==> src/rtl/mem_stage_hs_if.sv <==
// Data-memory bus between the MEM stage and data memory: a valid/ready request
// channel plus a response-valid channel carrying read data or a write acknowledge.
interface mem_stage_hs_if #(
    parameter int XLEN    = 32,
    parameter int WSTRB_W = XLEN / 8
);
    logic               mem_req_valid;
    logic               mem_req_ready;
    logic [XLEN-1:0]    mem_addr;
    logic               mem_we;
    logic [XLEN-1:0]    mem_wdata;
    logic [WSTRB_W-1:0] mem_wstrb;
    logic               mem_rsp_valid;
    logic [XLEN-1:0]    mem_rdata;

    modport master (
        output mem_req_valid, mem_addr, mem_we, mem_wdata, mem_wstrb,
        input  mem_req_ready, mem_rsp_valid, mem_rdata
    );

    modport slave (
        input  mem_req_valid, mem_addr, mem_we, mem_wdata, mem_wstrb,
        output mem_req_ready, mem_rsp_valid, mem_rdata
    );
endinterface

==> src/rtl/mem_stage_hs.sv <==
// MEM pipeline stage with a handshaked, variable-latency data-memory port; stalls
// upstream while an access is in flight. Define MEM_MISALIGN_TRAP_EN to flag misaligned accesses.
module mem_stage_hs #(
    parameter int          XLEN     = 32,
    parameter int          WSTRB_W  = XLEN / 8,
    parameter logic [31:0] NOP_INSN = 32'h0000_0013
) (
    input  logic              clk,
    input  logic              rst,
    input  logic              ex_valid,
    input  logic [31:0]       instruction,
    input  logic [XLEN-1:0]   instruction_address,
    input  logic [XLEN-1:0]   alu_result,
    input  logic [XLEN-1:0]   reg2_data,
    input  logic              memory_read_enable,
    input  logic              memory_write_enable,
    input  logic              reg_write_enable,
    input  logic [4:0]        reg_write_address,
    output logic              stall,
    mem_stage_hs_if.master    mem,
    output logic              wb_valid,
    output logic [XLEN-1:0]   wb_data,
    output logic [31:0]       wb_instruction,
    output logic [XLEN-1:0]   wb_instruction_address,
    output logic              wb_reg_write_enable,
    output logic [4:0]        wb_reg_write_address,
    output logic              wb_misaligned
);
    localparam int OFF_W = $clog2(WSTRB_W);

    typedef enum logic [1:0] {IDLE, REQ, WAIT} state_t;
    state_t state_q, state_d;

    logic [2:0]      funct3;
    logic            is_mem, f3_legal, trap, mem_go, in_idle;
    logic [XLEN-1:0] size_lo, addr_aligned;
    logic            req_valid, wb_take_mem;

    logic [XLEN-1:0]    hold_addr_p0, hold_alu_p0, hold_wdata_p0, hold_pc_p0;
    logic [WSTRB_W-1:0] hold_wstrb_p0;
    logic [2:0]         hold_f3_p0;
    logic               hold_we_p0, hold_rwe_p0;
    logic [4:0]         hold_rd_p0;
    logic [31:0]        hold_insn_p0;

    function automatic logic [XLEN-1:0] store_lanes(input logic [XLEN-1:0] d,
                                                    input logic [1:0] sz,
                                                    input logic [OFF_W-1:0] off);
        logic [63:0] d64;
        d64 = 64'(d);
        case (sz)
            2'd0:    d64 = {56'd0, d64[7:0]};
            2'd1:    d64 = {48'd0, d64[15:0]};
            2'd2:    d64 = {32'd0, d64[31:0]};
            default: d64 = d64;
        endcase
        d64 = d64 << {off, 3'b000};
        return d64[XLEN-1:0];
    endfunction

    function automatic logic [WSTRB_W-1:0] store_strobe(input logic [1:0] sz,
                                                        input logic [OFF_W-1:0] off);
        logic [7:0] s;
        case (sz)
            2'd0:    s = 8'h01;
            2'd1:    s = 8'h03;
            2'd2:    s = 8'h0F;
            default: s = 8'hFF;
        endcase
        s = s << off;
        return s[WSTRB_W-1:0];
    endfunction

    function automatic logic [XLEN-1:0] load_extract(input logic [XLEN-1:0] rdata,
                                                     input logic [2:0] f3,
                                                     input logic [OFF_W-1:0] off);
        logic [63:0]        r64;
        logic signed [7:0]  b;
        logic signed [15:0] h;
        logic signed [31:0] w;
        logic signed [63:0] x;
        r64 = 64'(rdata) >> {off, 3'b000};
        b   = r64[7:0];
        h   = r64[15:0];
        w   = r64[31:0];
        case (f3)
            3'b000:  x = 64'(b);
            3'b100:  x = {56'd0, r64[7:0]};
            3'b001:  x = 64'(h);
            3'b101:  x = {48'd0, r64[15:0]};
            3'b010:  x = 64'(w);
            3'b110:  x = {32'd0, r64[31:0]};
            default: x = r64;
        endcase
        return x[XLEN-1:0];
    endfunction

    assign funct3   = instruction[14:12];
    assign is_mem   = memory_read_enable | memory_write_enable;
    assign f3_legal = (funct3 != 3'b111) &&
                      ((XLEN == 64) || ((funct3 != 3'b011) && (funct3 != 3'b110)));
    assign in_idle  = (state_q == IDLE);

    always_comb begin
        case (funct3[1:0])
            2'd0:    size_lo = '0;
            2'd1:    size_lo = XLEN'(1);
            2'd2:    size_lo = XLEN'(3);
            default: size_lo = XLEN'(7);
        endcase
    end

    // Without the trap, misaligned low bits are simply dropped for the access size.
    assign addr_aligned = alu_result & ~size_lo;

`ifdef MEM_MISALIGN_TRAP_EN
    assign trap = is_mem && f3_legal && (|(alu_result[2:0] & size_lo[2:0]));
`else
    assign trap = 1'b0;
`endif

    assign mem_go = ex_valid && is_mem && f3_legal && !trap;

    always_ff @(posedge clk) begin
        if (rst) state_q <= IDLE;
        else     state_q <= state_d;
    end

    always_comb begin
        state_d     = state_q;
        stall       = 1'b0;
        req_valid   = 1'b0;
        wb_take_mem = 1'b0;
        case (state_q)
            IDLE: begin
                if (mem_go) begin
                    stall   = 1'b1;
                    state_d = REQ;
                end
            end
            REQ: begin
                stall     = 1'b1;
                req_valid = 1'b1;
                if (mem.mem_req_ready) state_d = WAIT;
            end
            WAIT: begin
                if (mem.mem_rsp_valid) begin
                    wb_take_mem = 1'b1;
                    state_d     = IDLE;
                end else begin
                    stall = 1'b1;
                end
            end
            default: state_d = IDLE;
        endcase
    end

    // Stage p0: hold registers that keep the request stable across the handshake.
    always_ff @(posedge clk) begin
        if (in_idle && mem_go) begin
            hold_addr_p0  <= addr_aligned;
            hold_alu_p0   <= alu_result;
            hold_we_p0    <= ~memory_read_enable;
            hold_wdata_p0 <= store_lanes(reg2_data, funct3[1:0], addr_aligned[OFF_W-1:0]);
            hold_wstrb_p0 <= memory_read_enable ? '0
                           : store_strobe(funct3[1:0], addr_aligned[OFF_W-1:0]);
            hold_f3_p0    <= funct3;
            hold_rwe_p0   <= reg_write_enable;
            hold_rd_p0    <= reg_write_address;
            hold_pc_p0    <= instruction_address;
            hold_insn_p0  <= instruction;
        end
    end

    assign mem.mem_req_valid = req_valid;
    assign mem.mem_addr      = {hold_addr_p0[XLEN-1:OFF_W], {OFF_W{1'b0}}};
    assign mem.mem_we        = hold_we_p0;
    assign mem.mem_wdata     = hold_wdata_p0;
    assign mem.mem_wstrb     = hold_wstrb_p0;

    // Stage p1: MEM/WB boundary registers.
    always_ff @(posedge clk) begin
        if (rst) begin
            wb_valid               <= 1'b0;
            wb_data                <= '0;
            wb_instruction         <= NOP_INSN;
            wb_instruction_address <= '0;
            wb_reg_write_enable    <= 1'b0;
            wb_reg_write_address   <= '0;
        end else if (wb_take_mem) begin
            wb_valid               <= 1'b1;
            wb_data                <= hold_we_p0 ? hold_alu_p0
                                    : load_extract(mem.mem_rdata, hold_f3_p0, hold_addr_p0[OFF_W-1:0]);
            wb_instruction         <= hold_insn_p0;
            wb_instruction_address <= hold_pc_p0;
            wb_reg_write_enable    <= hold_rwe_p0 & ~hold_we_p0;
            wb_reg_write_address   <= hold_rd_p0;
        end else if (in_idle && ex_valid && !mem_go) begin
            wb_valid               <= 1'b1;
            wb_instruction         <= instruction;
            wb_instruction_address <= instruction_address;
            wb_reg_write_address   <= reg_write_address;
            if (is_mem && !f3_legal) begin
                wb_data             <= '0;
                wb_reg_write_enable <= 1'b0;
            end else begin
                wb_data             <= alu_result;
                wb_reg_write_enable <= reg_write_enable & ~trap;
            end
        end else begin
            wb_valid            <= 1'b0;
            wb_reg_write_enable <= 1'b0;
            wb_instruction      <= NOP_INSN;
        end
    end

`ifdef MEM_MISALIGN_TRAP_EN
    always_ff @(posedge clk) begin
        if (rst) wb_misaligned <= 1'b0;
        else     wb_misaligned <= in_idle && ex_valid && trap;
    end
`else
    assign wb_misaligned = 1'b0;
`endif

endmodule

==> src/flat_wrapper.sv <==
// flat-port wrapper written by rule: the top's interface ports become plain ports
module mem_stage_hs_flat 
#(
    parameter int          XLEN     = 32,
    parameter int          WSTRB_W  = XLEN / 8,
    parameter logic [31:0] NOP_INSN = 32'h0000_0013
)
  (clk, rst, ex_valid, instruction, instruction_address, alu_result, reg2_data, memory_read_enable, memory_write_enable, reg_write_enable, reg_write_address, stall, wb_valid, wb_data, wb_instruction, wb_instruction_address, wb_reg_write_enable, wb_reg_write_address, wb_misaligned, mem_mem_req_valid, mem_mem_addr, mem_mem_we, mem_mem_wdata, mem_mem_wstrb, mem_mem_req_ready, mem_mem_rsp_valid, mem_mem_rdata);
  mem_stage_hs_if #(.XLEN(XLEN), .WSTRB_W(WSTRB_W)) mem_i ();
  input  logic clk;
  input  logic rst;
  input  logic ex_valid;
  input  logic [31:0] instruction;
  input  logic [XLEN-1:0] instruction_address;
  input  logic [XLEN-1:0] alu_result;
  input  logic [XLEN-1:0] reg2_data;
  input  logic memory_read_enable;
  input  logic memory_write_enable;
  input  logic reg_write_enable;
  input  logic [4:0] reg_write_address;
  output logic stall;
  output logic wb_valid;
  output logic [XLEN-1:0] wb_data;
  output logic [31:0] wb_instruction;
  output logic [XLEN-1:0] wb_instruction_address;
  output logic wb_reg_write_enable;
  output logic [4:0] wb_reg_write_address;
  output logic wb_misaligned;
  output wire logic [$bits(mem_i.mem_req_valid)-1:0] mem_mem_req_valid;
  output wire logic [$bits(mem_i.mem_addr)-1:0] mem_mem_addr;
  output wire logic [$bits(mem_i.mem_we)-1:0] mem_mem_we;
  output wire logic [$bits(mem_i.mem_wdata)-1:0] mem_mem_wdata;
  output wire logic [$bits(mem_i.mem_wstrb)-1:0] mem_mem_wstrb;
  input wire logic [$bits(mem_i.mem_req_ready)-1:0] mem_mem_req_ready;
  input wire logic [$bits(mem_i.mem_rsp_valid)-1:0] mem_mem_rsp_valid;
  input wire logic [$bits(mem_i.mem_rdata)-1:0] mem_mem_rdata;
  assign mem_mem_req_valid = mem_i.mem_req_valid;
  assign mem_mem_addr = mem_i.mem_addr;
  assign mem_mem_we = mem_i.mem_we;
  assign mem_mem_wdata = mem_i.mem_wdata;
  assign mem_mem_wstrb = mem_i.mem_wstrb;
  assign mem_i.mem_req_ready = mem_mem_req_ready;
  assign mem_i.mem_rsp_valid = mem_mem_rsp_valid;
  assign mem_i.mem_rdata = mem_mem_rdata;
  mem_stage_hs #(.XLEN(XLEN), .WSTRB_W(WSTRB_W), .NOP_INSN(NOP_INSN)) u_core (.clk(clk), .rst(rst), .ex_valid(ex_valid), .instruction(instruction), .instruction_address(instruction_address), .alu_result(alu_result), .reg2_data(reg2_data), .memory_read_enable(memory_read_enable), .memory_write_enable(memory_write_enable), .reg_write_enable(reg_write_enable), .reg_write_address(reg_write_address), .stall(stall), .mem(mem_i), .wb_valid(wb_valid), .wb_data(wb_data), .wb_instruction(wb_instruction), .wb_instruction_address(wb_instruction_address), .wb_reg_write_enable(wb_reg_write_enable), .wb_reg_write_address(wb_reg_write_address), .wb_misaligned(wb_misaligned));
endmodule
==> config.mk <==
export PLATFORM = asap7
export DESIGN_NAME = mem_stage_hs_flat
export DESIGN_NICKNAME = d
export VERILOG_FILES = /design/src/rtl/mem_stage_hs_if.sv /design/src/rtl/mem_stage_hs.sv /design/src/flat_wrapper.sv
export SDC_FILE = /design/constraint.sdc
export NUM_CORES = 1
export LEC_CHECK = 0
export ABC_AREA = 1
export BUFFER_PORTS_ARGS = -buffer_cell BUFx2_ASAP7_75t_R
export CAP_MARGIN = 20
export CORE_MARGIN = 1.2
export CORE_UTILIZATION = 50
export CORNER = TC
export CTS_CLUSTER_DIAMETER = 8
export CTS_CLUSTER_SIZE = 24
export DETAILED_ROUTE_END_ITERATION = 6
export PLACE_DENSITY = 0.86
export SYNTH_ARGS = -nofsm -noshare
export SYNTH_HDL_FRONTEND = slang
export SYNTH_SLANG_ARGS = --single-unit
==> constraint.sdc <==
# times in ps, capacitances in fF
create_clock -name clk -period 350 [get_ports clk]
set_input_delay 52.5 -clock clk [delete_from_list [all_inputs] [get_ports clk]]
set_output_delay 52.5 -clock clk [all_outputs]
set_load 1 [all_outputs]
==> asap7_excerpts/config.mk <==
# From asap7/config.mk (excerpt)
# A value set with ?= is a default, which the design's own settings replace.
export DONT_USE_CELLS          = *x1p*_ASAP7* *xp*_ASAP7*
export DONT_USE_CELLS          += SDF* ICG*
export IO_PLACER_H             ?= M4
export IO_PLACER_V             ?= M5
export MIN_ROUTING_LAYER       ?= M2
export MIN_CLK_ROUTING_LAYER   ?= M4
export MAX_ROUTING_LAYER       ?= M7
==> asap7_excerpts/tech.lef <==
# From asap7/lef/asap7_tech_1x_201209.lef (excerpt)
LAYER M2
  TYPE ROUTING ;
  DIRECTION HORIZONTAL ;
  WIDTH 0.018 ;
  PITCH 0.045 0.036 ;
END M2
LAYER M3
  TYPE ROUTING ;
  DIRECTION VERTICAL ;
  PITCH 0.036 ;
  WIDTH 0.018 ;
END M3
LAYER M4
  TYPE ROUTING ;
  DIRECTION HORIZONTAL ;
  PITCH 0.048 ;
  WIDTH 0.024 ;
END M4
LAYER M5
  TYPE ROUTING ;
  DIRECTION VERTICAL ;
  PITCH 0.048 ;
  WIDTH 0.024 ;
END M5
LAYER M6
  TYPE ROUTING ;
  DIRECTION HORIZONTAL ;
  PITCH 0.064 ;
  WIDTH 0.032 ;
END M6
LAYER M7
  TYPE ROUTING ;
  DIRECTION VERTICAL ;
  PITCH 0.064 ;
  WIDTH 0.032 ;
  TYPE ROUTING ;
  DIRECTION VERTICAL ;
END M7
# From asap7/lef/asap7sc7p5t_28_R_1x_220121a.lef (excerpt)
SITE asap7sc7p5t
  CLASS CORE ;
  SIZE 0.054 BY 0.270 ;
END asap7sc7p5t
==> asap7_excerpts/setRC.tcl <==
# From asap7/setRC.tcl (excerpt)
# kohm/um and fF/um, for estimates until the routed wires are extracted.
set_layer_rc -layer M2 -resistance 4.62311E-02 -capacitance 1.84542E-01
set_layer_rc -layer M3 -resistance 3.63251E-02 -capacitance 1.53955E-01
set_layer_rc -layer M4 -resistance 2.03083E-02 -capacitance 1.89434E-01
set_layer_rc -layer M5 -resistance 1.93005E-02 -capacitance 1.71593E-01
set_layer_rc -layer M6 -resistance 1.18619E-02 -capacitance 1.76146E-01
set_layer_rc -layer M7 -resistance 1.25311E-02 -capacitance 1.47030E-01
set_wire_rc -signal -resistance 3.23151E-02 -capacitance 1.73323E-01
set_wire_rc -clock -resistance 5.13971E-02 -capacitance 1.44549E-01
==> asap7_excerpts/cells.lib <==
/* Parts of the Liberty data used for synthesis and timing (excerpt, values as in the source). It
   holds, for a selection of cell families, the type with the most instances after synthesis of run
   1. It also covers part of the worst setup path after layout of run 1. Some of that path's arcs
   have their delay table, with only the index points near the path's slews and loads. Of an arc's
   conditions, only those that set its delay on the path are kept. Further tables are examples, with
   their first few index points only. Units and nominal conditions, the same in each file, are given
   once. Other cells, attributes and tables are omitted. */
/* asap7/lib/NLDM/asap7sc7p5t_AO_RVT_TT_nldm_211120.lib.gz */
library (asap7sc7p5t_AO_RVT_TT_nldm_211120) {
  delay_model : table_lookup;
  capacitive_load_unit (1,ff);
  leakage_power_unit : "1pW";
  time_unit : "1ps";
  voltage_unit : "1V";
  nom_temperature : 25;
  nom_voltage : 0.7;
  operating_conditions (PVT_0P7V_25C) {
    process : 1;
    temperature : 25;
    voltage : 0.7;
  }
  lu_table_template (delay_template_7x7_x1) {
    variable_1 : input_net_transition;
    variable_2 : total_output_net_capacitance;
  }
  cell (AOI21x1_ASAP7_75t_R) {
    area : 0.11664;
    pin (Y) {
      direction : output;
      function : "(!A1 * !B) + (!A2 * !B)";
      max_capacitance : 23.04;
      timing () {
        related_pin : "B";
        timing_sense : negative_unate;
        timing_type : combinational;
        when : "(A1 * !A2)";
        cell_rise (delay_template_7x7_x1) {
          index_1 ("20, 40");
          index_2 ("0.36, 0.72");
          values ( \
            "13.0771, 14.8806", \
            "16.8376, 19.17" \
          );
        }
      }
    }
    pin (A1) {
      direction : input;
      capacitance : 1.11252;
    }
    pin (A2) {
      direction : input;
      capacitance : 0.963289;
    }
    pin (B) {
      direction : input;
      capacitance : 1.13437;
    }
  }
}
/* asap7/lib/NLDM/asap7sc7p5t_INVBUF_RVT_TT_nldm_220122.lib.gz */
library (asap7sc7p5t_INVBUF_RVT_TT_nldm_211120) {
  lu_table_template (delay_template_7x7_x1) {
    variable_1 : input_net_transition;
    variable_2 : total_output_net_capacitance;
  }
  cell (BUFx10_ASAP7_75t_R) {
    area : 0.20412;
    pin (Y) {
      direction : output;
      function : "A";
      max_capacitance : 368.64;
      timing () {
        related_pin : "A";
        timing_sense : positive_unate;
        timing_type : combinational;
        cell_rise (delay_template_7x7_x1) {
          index_1 ("20, 40, 80");
          index_2 ("46.08, 92.16");
          values ( \
            "43.3769, 62.5371", \
            "49.6565, 68.8049", \
            "58.7507, 77.9199" \
          );
        }
      }
    }
    pin (A) {
      direction : input;
      capacitance : 1.20694;
    }
  }
  cell (INVx1_ASAP7_75t_R) {
    area : 0.04374;
    leakage_power () {
      value : 51.1588;
    }
    pin (Y) {
      direction : output;
      function : "!A";
      max_capacitance : 46.08;
    }
    pin (A) {
      direction : input;
      capacitance : 0.619928;
    }
  }
  cell (INVx4_ASAP7_75t_R) {
    area : 0.08748;
    pin (Y) {
      direction : output;
      function : "!A";
      max_capacitance : 184.32;
      timing () {
        related_pin : "A";
        timing_sense : negative_unate;
        timing_type : combinational;
        cell_fall (delay_template_7x7_x1) {
          index_1 ("20, 40, 80");
          index_2 ("5.76, 11.52, 23.04, 46.08");
          values ( \
            "13.0611, 18.2537, 27.7135, 46.4989", \
            "17.405, 24.3913, 34.9901, 53.5655", \
            "23.0462, 32.7445, 46.9008, 68.0923" \
          );
        }
      }
    }
    pin (A) {
      direction : input;
      capacitance : 2.33645;
    }
  }
}
/* asap7/lib/NLDM/asap7sc7p5t_OA_RVT_TT_nldm_211120.lib.gz */
library (asap7sc7p5t_OA_RVT_TT_nldm_211120) {
  lu_table_template (delay_template_7x7_x1) {
    variable_1 : input_net_transition;
    variable_2 : total_output_net_capacitance;
  }
  cell (OAI21x1_ASAP7_75t_R) {
    area : 0.11664;
    pin (Y) {
      direction : output;
      function : "(!A1 * !A2) + (!B)";
      max_capacitance : 46.08;
      timing () {
        related_pin : "A2";
        timing_sense : negative_unate;
        timing_type : combinational;
        cell_fall (delay_template_7x7_x1) {
          index_1 ("160, 320");
          index_2 ("0.72, 1.44");
          values ( \
            "22.6691, 27.8013", \
            "28.2211, 35.3071" \
          );
        }
      }
    }
    pin (A1) {
      direction : input;
      capacitance : 1.1124;
    }
    pin (A2) {
      direction : input;
      capacitance : 0.952497;
    }
    pin (B) {
      direction : input;
      capacitance : 1.25069;
    }
  }
}
/* asap7/lib/NLDM/asap7sc7p5t_SEQ_RVT_TT_nldm_220123.lib */
library (asap7sc7p5t_SEQ_RVT_TT_nldm_220123) {
  lu_table_template (delay_template_7x7) {
    variable_1 : input_net_transition;
    variable_2 : total_output_net_capacitance;
  }
  power_lut_template (passive_power_template_7x1) {
    variable_1 : input_transition_time;
  }
  cell (DFFHQNx1_ASAP7_75t_R) {
    area : 0.2916;
    leakage_power () {
      value : 229.737;
    }
    pin (QN) {
      direction : output;
      function : "IQN";
      max_capacitance : 46.08;
      timing () {
        related_pin : "CLK";
        timing_sense : non_unate;
        timing_type : rising_edge;
        cell_fall (delay_template_7x7) {
          index_1 ("20, 40");
          index_2 ("1.44, 2.88, 5.76");
          values ( \
            "55.6394, 63.9543, 76.3841", \
            "61.2689, 69.5821, 82.014" \
          );
        }
      }
    }
    pin (CLK) {
      direction : input;
      capacitance : 0.474736;
      internal_power () {
        when : "(!D * !QN)";
        fall_power (passive_power_template_7x1) {
          index_1 ("5, 10");
          values ( \
            "0.573837, 0.570405" \
          );
        }
      }
    }
    pin (D) {
      direction : input;
      capacitance : 0.558822;
    }
    ff (IQN,IQNN) {
      clocked_on : "CLK";
      next_state : "!D";
    }
  }
}
/* asap7/lib/NLDM/asap7sc7p5t_SIMPLE_RVT_TT_nldm_211120.lib.gz */
library (asap7sc7p5t_SIMPLE_RVT_TT_nldm_211120) {
  lu_table_template (delay_template_7x7_x1) {
    variable_1 : input_net_transition;
    variable_2 : total_output_net_capacitance;
  }
  cell (AND3x1_ASAP7_75t_R) {
    area : 0.08748;
    pin (Y) {
      direction : output;
      function : "(A * B * C)";
      max_capacitance : 46.08;
      timing () {
        related_pin : "A";
        timing_sense : positive_unate;
        timing_type : combinational;
        cell_rise (delay_template_7x7_x1) {
          index_1 ("10, 20, 40");
          index_2 ("2.88, 5.76, 11.52");
          values ( \
            "33.423, 45.264, 68.1175", \
            "36.242, 48.0587, 70.9473", \
            "41.3084, 53.1461, 75.9972" \
          );
        }
      }
    }
    pin (A) {
      direction : input;
      capacitance : 0.589755;
    }
    pin (B) {
      direction : input;
      capacitance : 0.553015;
    }
    pin (C) {
      direction : input;
      capacitance : 0.55229;
    }
  }
  cell (NAND2x2_ASAP7_75t_R) {
    area : 0.1458;
    pin (Y) {
      direction : output;
      function : "(!A) + (!B)";
      max_capacitance : 92.16;
      timing () {
        related_pin : "A";
        timing_sense : negative_unate;
        timing_type : combinational;
        cell_rise (delay_template_7x7_x1) {
          index_1 ("40, 80, 160");
          index_2 ("2.88, 5.76");
          values ( \
            "25.2834, 32.0861", \
            "34.6813, 43.8463", \
            "47.9293, 60.3941" \
          );
        }
      }
    }
    pin (A) {
      direction : input;
      capacitance : 1.92205;
    }
    pin (B) {
      direction : input;
      capacitance : 2.03952;
    }
  }
  cell (NOR2x1_ASAP7_75t_R) {
    area : 0.08748;
    leakage_power () {
      value : 82.0628;
    }
    pin (Y) {
      direction : output;
      function : "(!A * !B)";
      max_capacitance : 46.08;
    }
    pin (A) {
      direction : input;
      capacitance : 1.00136;
    }
    pin (B) {
      direction : input;
      capacitance : 1.01718;
    }
  }
}
---- Cells and area after synthesis of run 1, for the excerpt's cell types ----
instances and area
  cell type                      number  area (sq um)
  DFFHQNx1                       247     72.025
  INVx1                          247     10.804
  NOR2x1                         233     20.383
  AOI21x1                        138     16.096
  OAI21x1                        134     15.630
  AND3x1                         14      1.225
  NAND2x2                        5       0.729
  INVx4                          1       0.087
  types not in the excerpt (25)  522     47.677
  all cells                      1541    184.656

---- Worst setup path after layout of run 1, arc by arc ----
With extracted wires. A load is pins plus wire; the timer also models wire resistance, so a delay can differ from the table's value at that load.
launch
  path type ............................... register -> register
  clock arrival at the launching flip-flop .. 91.8 ps
arc by arc
  cell type  pins       edge in and out  input wire delay (ps)  input slew (ps)  load capacitance (fF)  arc delay (ps)
  DFFHQNx1   CLK to QN  rise to fall     0.0                    20.6             2.54                   62.1
  INVx2      A to Y     fall to rise     0.1                    33.2             2.41                   16.7
  AND3x1     A to Y     rise to rise     0.2                    19.3             3.76                   39.5
  INVx4      A to Y     rise to fall     0.3                    39.5             19.94                  28.4
  NAND2x2    A to Y     fall to rise     2.4                    47.8             3.08                   27.6
  BUFx10     A to Y     rise to rise     0.2                    28.5             86.29                  37.8
  OAI21x1    A2 to Y    rise to fall     64.1                   209.7            1.32                   29.1
  AOI21x1    B to Y     fall to rise     0.1                    38.1             0.63                   18.2
end of the path
  arrival time ............................ 418.5 ps
  data required time ...................... 426.2 ps
  setup slack ............................. 7.6 ps

==> results.toml, run 1 <==
[status]
status = "finished, final reports clean"

[worst_setup_path]
startpoint_type = "flop"
rr_endpoint = "u_core.wb_instruction_address[30]"
reg2reg_depth = 7
reg2reg_from = "u_core.state_q[1]"
arrival_ps = 419
criticalPathCategory = "flop to flop"
crit_path_end_kind = "flop"
crit_required_ps = 426
reg2reg_setup_slack_ps = 8
cp_max_fo = 74

[sta]
worst_pin_slew_ps = 210
hold_violations = 0
worst_slack_ps = 7.62
fin_crit_sh_pct = 97.8
clock_skew_ps = 6.04
tns_ps = 0
slew_headroom_pct = 34.2
max_freq_mhz = 2920
finalCriticalPeriod_ps = 342
rsz0062_at_grt = "no"
setup_viol = 0
finalMaxSlewViolations = 0

[drt]
dr.pass1.iters = 4
drt-total-wl_um = 4750
wirelength_m2_um = 1580
avgViaCountPerCell = 6.85
drc = 0
wl_per_cell_um = 2.17
ant_nets = 0
wl_m3_um = 2310
top_layer = "M5"
drt-initial-drc-count = 295
dr_total_vias = 15000
wl_m4_um = 601

[synthesis]
syn_avg_cell_area_um2 = 0.120
synth_xor_area_share_pct = 0
yosysTopAreaCellShare_pct = 39.0
synth-simple-area-share_pct = 16.5
synth_largest_area_cell = "DFFHQNx1"
synthAdderAreaFrac_pct = 0
synthArstFlopShare_pct = 0
synthDistinctLibCells = 33
synth_compound_area_share_pct = 32.0
synthCells = 1541
synthesis.area_um2 = 185
ys_warn_count = 1
synth_comb_area_leader = "compound AO/OA/AOI/OAI gates"
yosys_register_bits = 247
seq_area_frac_synth_pct = 39.0
synth_flop_cell = "DFFHQNx1"
synth_area_leaders = "DFFHQNx1 39%, NOR2x1 11%, AO21x1 11%"

[clock_tree]
cts_num_sinks = 247
htree_levels = 1
tritoncts = "done"
clkTransAtPathRegs_ps = 21
cts_resized = 0
clock_path_buffers = 3
root_buffer = "BUFx4"
cts_buffers = 17
clk_latency_ps = 92

[cells_and_area]
stdcell_count = 2195
final_cell_mix = "596 x BUFx2, 246 x INVx1, 245 x DFFHQNx1, 233 x NOR2x1, 229 x AO21x1"
final_nets = 2220
area_growth_pct = 23.9
fin_area_um2 = 229
drive_gt1_share_pct = 36.0
final_common_cell = "BUFx2"
fillers = 1594
n_antenna_cell = 0

[hold_path]
hp-class = "input port to flop"
min_from = "alu_result[2]"
whs_endpoint = "u_core.hold_alu_p0[2]"
min_path_cells = 4

[pwr]
powerDensity_nw_per_um2 = 10500
ir_worst_vdd_uv = 4170
internal_power_uw = 1610
seq_power_share_pct = 46.8
switchingPower_uw = 794
p_sw_share_pct = 33.0
p_clk_share_pct = 21.2
p_leak_uw = 0.190
combPwrFrac_pct = 32.0

[floorplan]
core_um2 = 362
die_h_um = 21.6
ios = 348
start_util_pct = 51.0
dieArea_um2 = 467
die_w_um = 21.6
rows = 70

[grt]
grt_pass1_vias = 14100
grt_util_all_layers_pct = 12.0
grt_pass1_wl_um = 7270
overflow = 0
grt_start_max_net_pins = 101

[flow_run]
maxCapViolations = 0

[place]
place_area_um2 = 206
hpwlAfterDp_um = 3230
preCtsSetupSlack_ps = 47.0
portBuffers = 344
placed_cells = 1917
place_congestion = 0.601
==> timing repair <==
action                                  4_1_cts  5_1_grt
hold buffers                                249        1
endpoints found under the setup margin        0        1
hold endpoints to repair                    202        1
setup buffers                                 0        1
==> sequential cells by signal (all words and copies together), names as in the netlist, 2 cells and up <==
signal / cells
u_core.hold_alu_p0: 31
u_core.hold_rd_p0: 5
u_core.hold_insn_p0: 32
u_core.wb_instruction_address: 32
u_core.mem.mem_wdata: 32
u_core.hold_pc_p0: 32
u_core.wb_instruction: 32
u_core.wb_reg_write_address: 5
u_core.state_q: 2
u_core.mem.mem_wstrb: 4
u_core.hold_addr_p0: 4
u_core.wb_data: 32
==> cells in the mapped netlist, types with 6 or more instances <==
cell / instances
DFFHQNx1: 247
INVx1: 247
NOR2x1: 233
AO21x1: 229
AOI21x1: 138
OAI21x1: 134
BUFx2: 103
AND2x2: 45
NAND2x1: 40
OA21x2: 31
BUFx3: 19
AND3x1: 14
AOI22x1: 9
AO22x1: 8
AO32x1: 8
BUFx6f: 6
==> area by class of cell <==
cell class	instances	area (um2)	share of cell area [%]
inverters	250	11.1	4.84
flip-flops and latches	247	72.1	31.5
repair buffers	622	47.0	20.6
tie cells	3	0.131	0.0574
clock buffers	22	3.89	1.70
clock inverters	5	0.729	0.319
multi-input cells	906	89.7	39.2
well taps	140	4.08	1.79
==> through the flow <==
step           utilization [%]  total power (uW)  hold WS (ps)
4_1_cts                   63.1              2400         0.875
6_report                  63.1              2410          6.58
3_3_place_gp              56.8              1860          52.3
5_1_grt                   63.1              2470         0.374
2_1_floorplan                -              1720          50.6
3_5_place_dp              56.8              1870          52.3
==> worst max-delay path: stages (launching register included) <==
cell and delay [ps]:
DFFHQNx1 62, INVx2 17, AND3x1 39, INVx4 28, NAND2x2 28, BUFx10 38, OAI21x1 29, AOI21x1 18
==> power by group through the flow <==
stage | Clock, uW | Sequential (uW) | Combinational, uW
CTS | 514 | 1120 | 760
finish | 511 | 1130 | 769
detailed placement | 0 | 1160 | 709
global route | 538 | 1130 | 805
floorplan | 0 | 1150 | 570
global placement | 0 | 1150 | 701
==> logic make-up after synthesis <==
group | Yosys count
AND/OR/NAND/NOR | 343
flip-flops | 247
other | 1
buffers and inverters | 387
AO/OA/AOI/OAI | 563
==> worst max-delay path by stage <==
stage,from,end,slack (ps),depth (start not counted)
after detailed placement,u_core.hold_addr_p0[0],u_core.wb_data[29],47,7
after floorplan,u_core.state_q[0],stall,76,6
after CTS,u_core.state_q[0],stall,5,5
final,u_core.state_q[1],u_core.wb_instruction_address[30],8,7
after global routing,u_core.state_q[1],stall,0.3,5
after global placement,u_core.state_q[1],u_core.wb_instruction_address[25],53,7
==> metal layers <==
| layer | global-route usage (%) | vias up |
|---|---|---|
| M1 | - | 5869 |
| M2 | 25.5 | 7814 |
| M3 | 24.8 | 1118 |
| M4 | 4.12 | 240 |
| M5 | 3.87 | 0 |
| M6 | 0 | 0 |
| M7 | 0 | - |
Note: power is estimated with default switching activity, not from simulation.
==> run 2: changes to the inputs <==
--- a/config.mk
+++ b/config.mk
@@ -15,6 +15,7 @@
 export CTS_CLUSTER_SIZE = 24
 export DETAILED_ROUTE_END_ITERATION = 6
 export PLACE_DENSITY = 0.86
+export SETUP_SLACK_MARGIN = 15.0
 export SYNTH_ARGS = -nofsm -noshare
 export SYNTH_HDL_FRONTEND = slang
 export SYNTH_SLANG_ARGS = --single-unit
==> run 2 against run 1 <==
Effect of this change: cell area increased by 0.19%; utilization increased by 0.12 points; highest routed layer unchanged; non-clock buffer count rose by 5; critical endpoint unchanged; global-route usage about the same; largest power group unchanged; final cell count up 0.23%; combinational power about the same; via count up 0.29%; register-to-register slack better by 11 ps; hold slack gained 0.13 ps; clock power is essentially flat.
==> results.toml, run 2 (synthesis gave the netlist of run 1 again) <==
[cells_and_area]
fillers = 1594
n_antenna_cell = 0
final_cell_mix = "596 x BUFx2, 246 x INVx1, 245 x DFFHQNx1, 233 x NOR2x1, 229 x AO21x1"
final_common_cell = "BUFx2"
area_growth_pct = 24.1
drive_gt1_share_pct = 36.2
final_nets = 2225

[hold_path]
whs_endpoint = "u_core.hold_alu_p0[2]"
min_path_cells = 4
min_from = "alu_result[2]"
hp-class = "input port to flop"

[clock_tree]
root_buffer = "BUFx4"
clk_latency_ps = 93
tritoncts = "done"
cts_buffers = 17
clock_path_buffers = 3
htree_levels = 1
clkTransAtPathRegs_ps = 21
cts_num_sinks = 247

[worst_setup_path]
crit_path_end_kind = "flop"
startpoint_type = "flop"
reg2reg_setup_slack_ps = 19
cp_max_fo = 74
reg2reg_from = "u_core.state_q[1]"
crit_required_ps = 426
rr_endpoint = "u_core.wb_instruction_address[30]"
arrival_ps = 407
criticalPathCategory = "flop to flop"
reg2reg_depth = 8

[grt]
grt_util_all_layers_pct = 12.0
grt_pass1_wl_um = 7270
grt_start_max_net_pins = 101
overflow = 0
grt_pass1_vias = 14100

[drt]
wl_per_cell_um = 2.16
drc = 0
avgViaCountPerCell = 6.86
drt-initial-drc-count = 370
dr_total_vias = 15100
dr.pass1.iters = 4
top_layer = "M5"
wl_m3_um = 2310
wl_m4_um = 604
drt-total-wl_um = 4750
ant_nets = 0
wirelength_m2_um = 1570

[sta]
finalCriticalPeriod_ps = 331
finalMaxSlewViolations = 0
clock_skew_ps = 6.31
setup_viol = 0
worst_pin_slew_ps = 223
tns_ps = 0
hold_violations = 0
rsz0062_at_grt = "no"
max_freq_mhz = 3020
slew_headroom_pct = 30.4
fin_crit_sh_pct = 94.6

[pwr]
powerDensity_nw_per_um2 = 10500
p_leak_uw = 0.190
ir_worst_vdd_uv = 4140
power_uw = 2410

[floorplan]
core_um2 = 362
dieArea_um2 = 467
die_h_um = 21.6
ios = 348
start_util_pct = 51.0
die_w_um = 21.6
rows = 70

[status]
status = "finished, final reports clean"

[place]
place_congestion = 0.601
portBuffers = 344
hpwlAfterDp_um = 3230

[flow_run]
maxCapViolations = 0
run 2: cell count changes in the layout (fill, tap and decap cells not counted):
cell,before,now
BUFx3,15,20
run 2: where the power goes:
part           leakage (uW)  internal [uW]  total, uW  switching [uW]
clock network       0.00606            229        510             281
registers            0.0563           1030       1130            90.3
logic                 0.128            348        771             422
run 2: per-layer routing:
layer | track usage (%) | vias to the layer above
M1 | - | 5879
M2 | 25.5 | 7818
M3 | 24.8 | 1138
M4 | 4.12 | 250
M5 | 3.87 | 0
M6 | 0 | 0
M7 | 0 | -
run 2: worst max-delay path by stage:
stage,from,endpoint,cells past startpoint
2_1_floorplan,u_core.state_q[0],stall,6
3_3_place_gp,u_core.state_q[1],u_core.wb_instruction_address[25],7
3_5_place_dp,u_core.hold_addr_p0[0],u_core.wb_data[29],7
4_1_cts,u_core.state_q[1],stall,5
5_1_grt,u_core.state_q[1],stall,5
6_report,u_core.state_q[1],u_core.wb_instruction_address[30],8
run 2: area by class of cell:
type,instances,area (um2),share of cell area [%]
clock buffer,22,3.89,1.70
clock inverter,5,0.729,0.318
inverter,250,11.1,4.83
multi-input combinational,906,89.7,39.2
sequential,247,72.1,31.4
tap,140,4.08,1.78
tie,3,0.131,0.0573
timing repair buffer,627,47.5,20.7
run 2: through the flow:
stage / area (um2) / hold WS (ps) / std cells / setup slack [ps] / utilization [%]
floorplan: 185 / 50.6 / 1543 / 76.4 / -
global placement: 206 / 52.3 / 1917 / 52.6 / 56.8
detailed placement: 206 / 52.3 / 1917 / 47.0 / 56.8
CTS: 229 / 0.875 / 2195 / 19.9 / 63.1
global route: 229 / 0.374 / 2200 / 21.6 / 63.2
finish: 229 / 6.71 / 2200 / 18.9 / 63.2
run 2: critical path, cell delays in order (launching register included):
cell and delay, ps:
DFFHQNx1 55, BUFx3 24, INVx2 10, AND3x1 38, INVx4 16, NAND2x2 19, BUFx10 35, OAI21x1 30
AOI21x1 18
run 2: what timing repair did:
item / in CTS / in global routing
hold buffers: 249 / 1
setup endpoints to repair: 1 / 18
setup buffers: 2 / 4
resized for setup: 0 / 0
gates cloned: 0 / 0
pin swaps: 0 / 1
hold endpoints to repair: 202 / 1
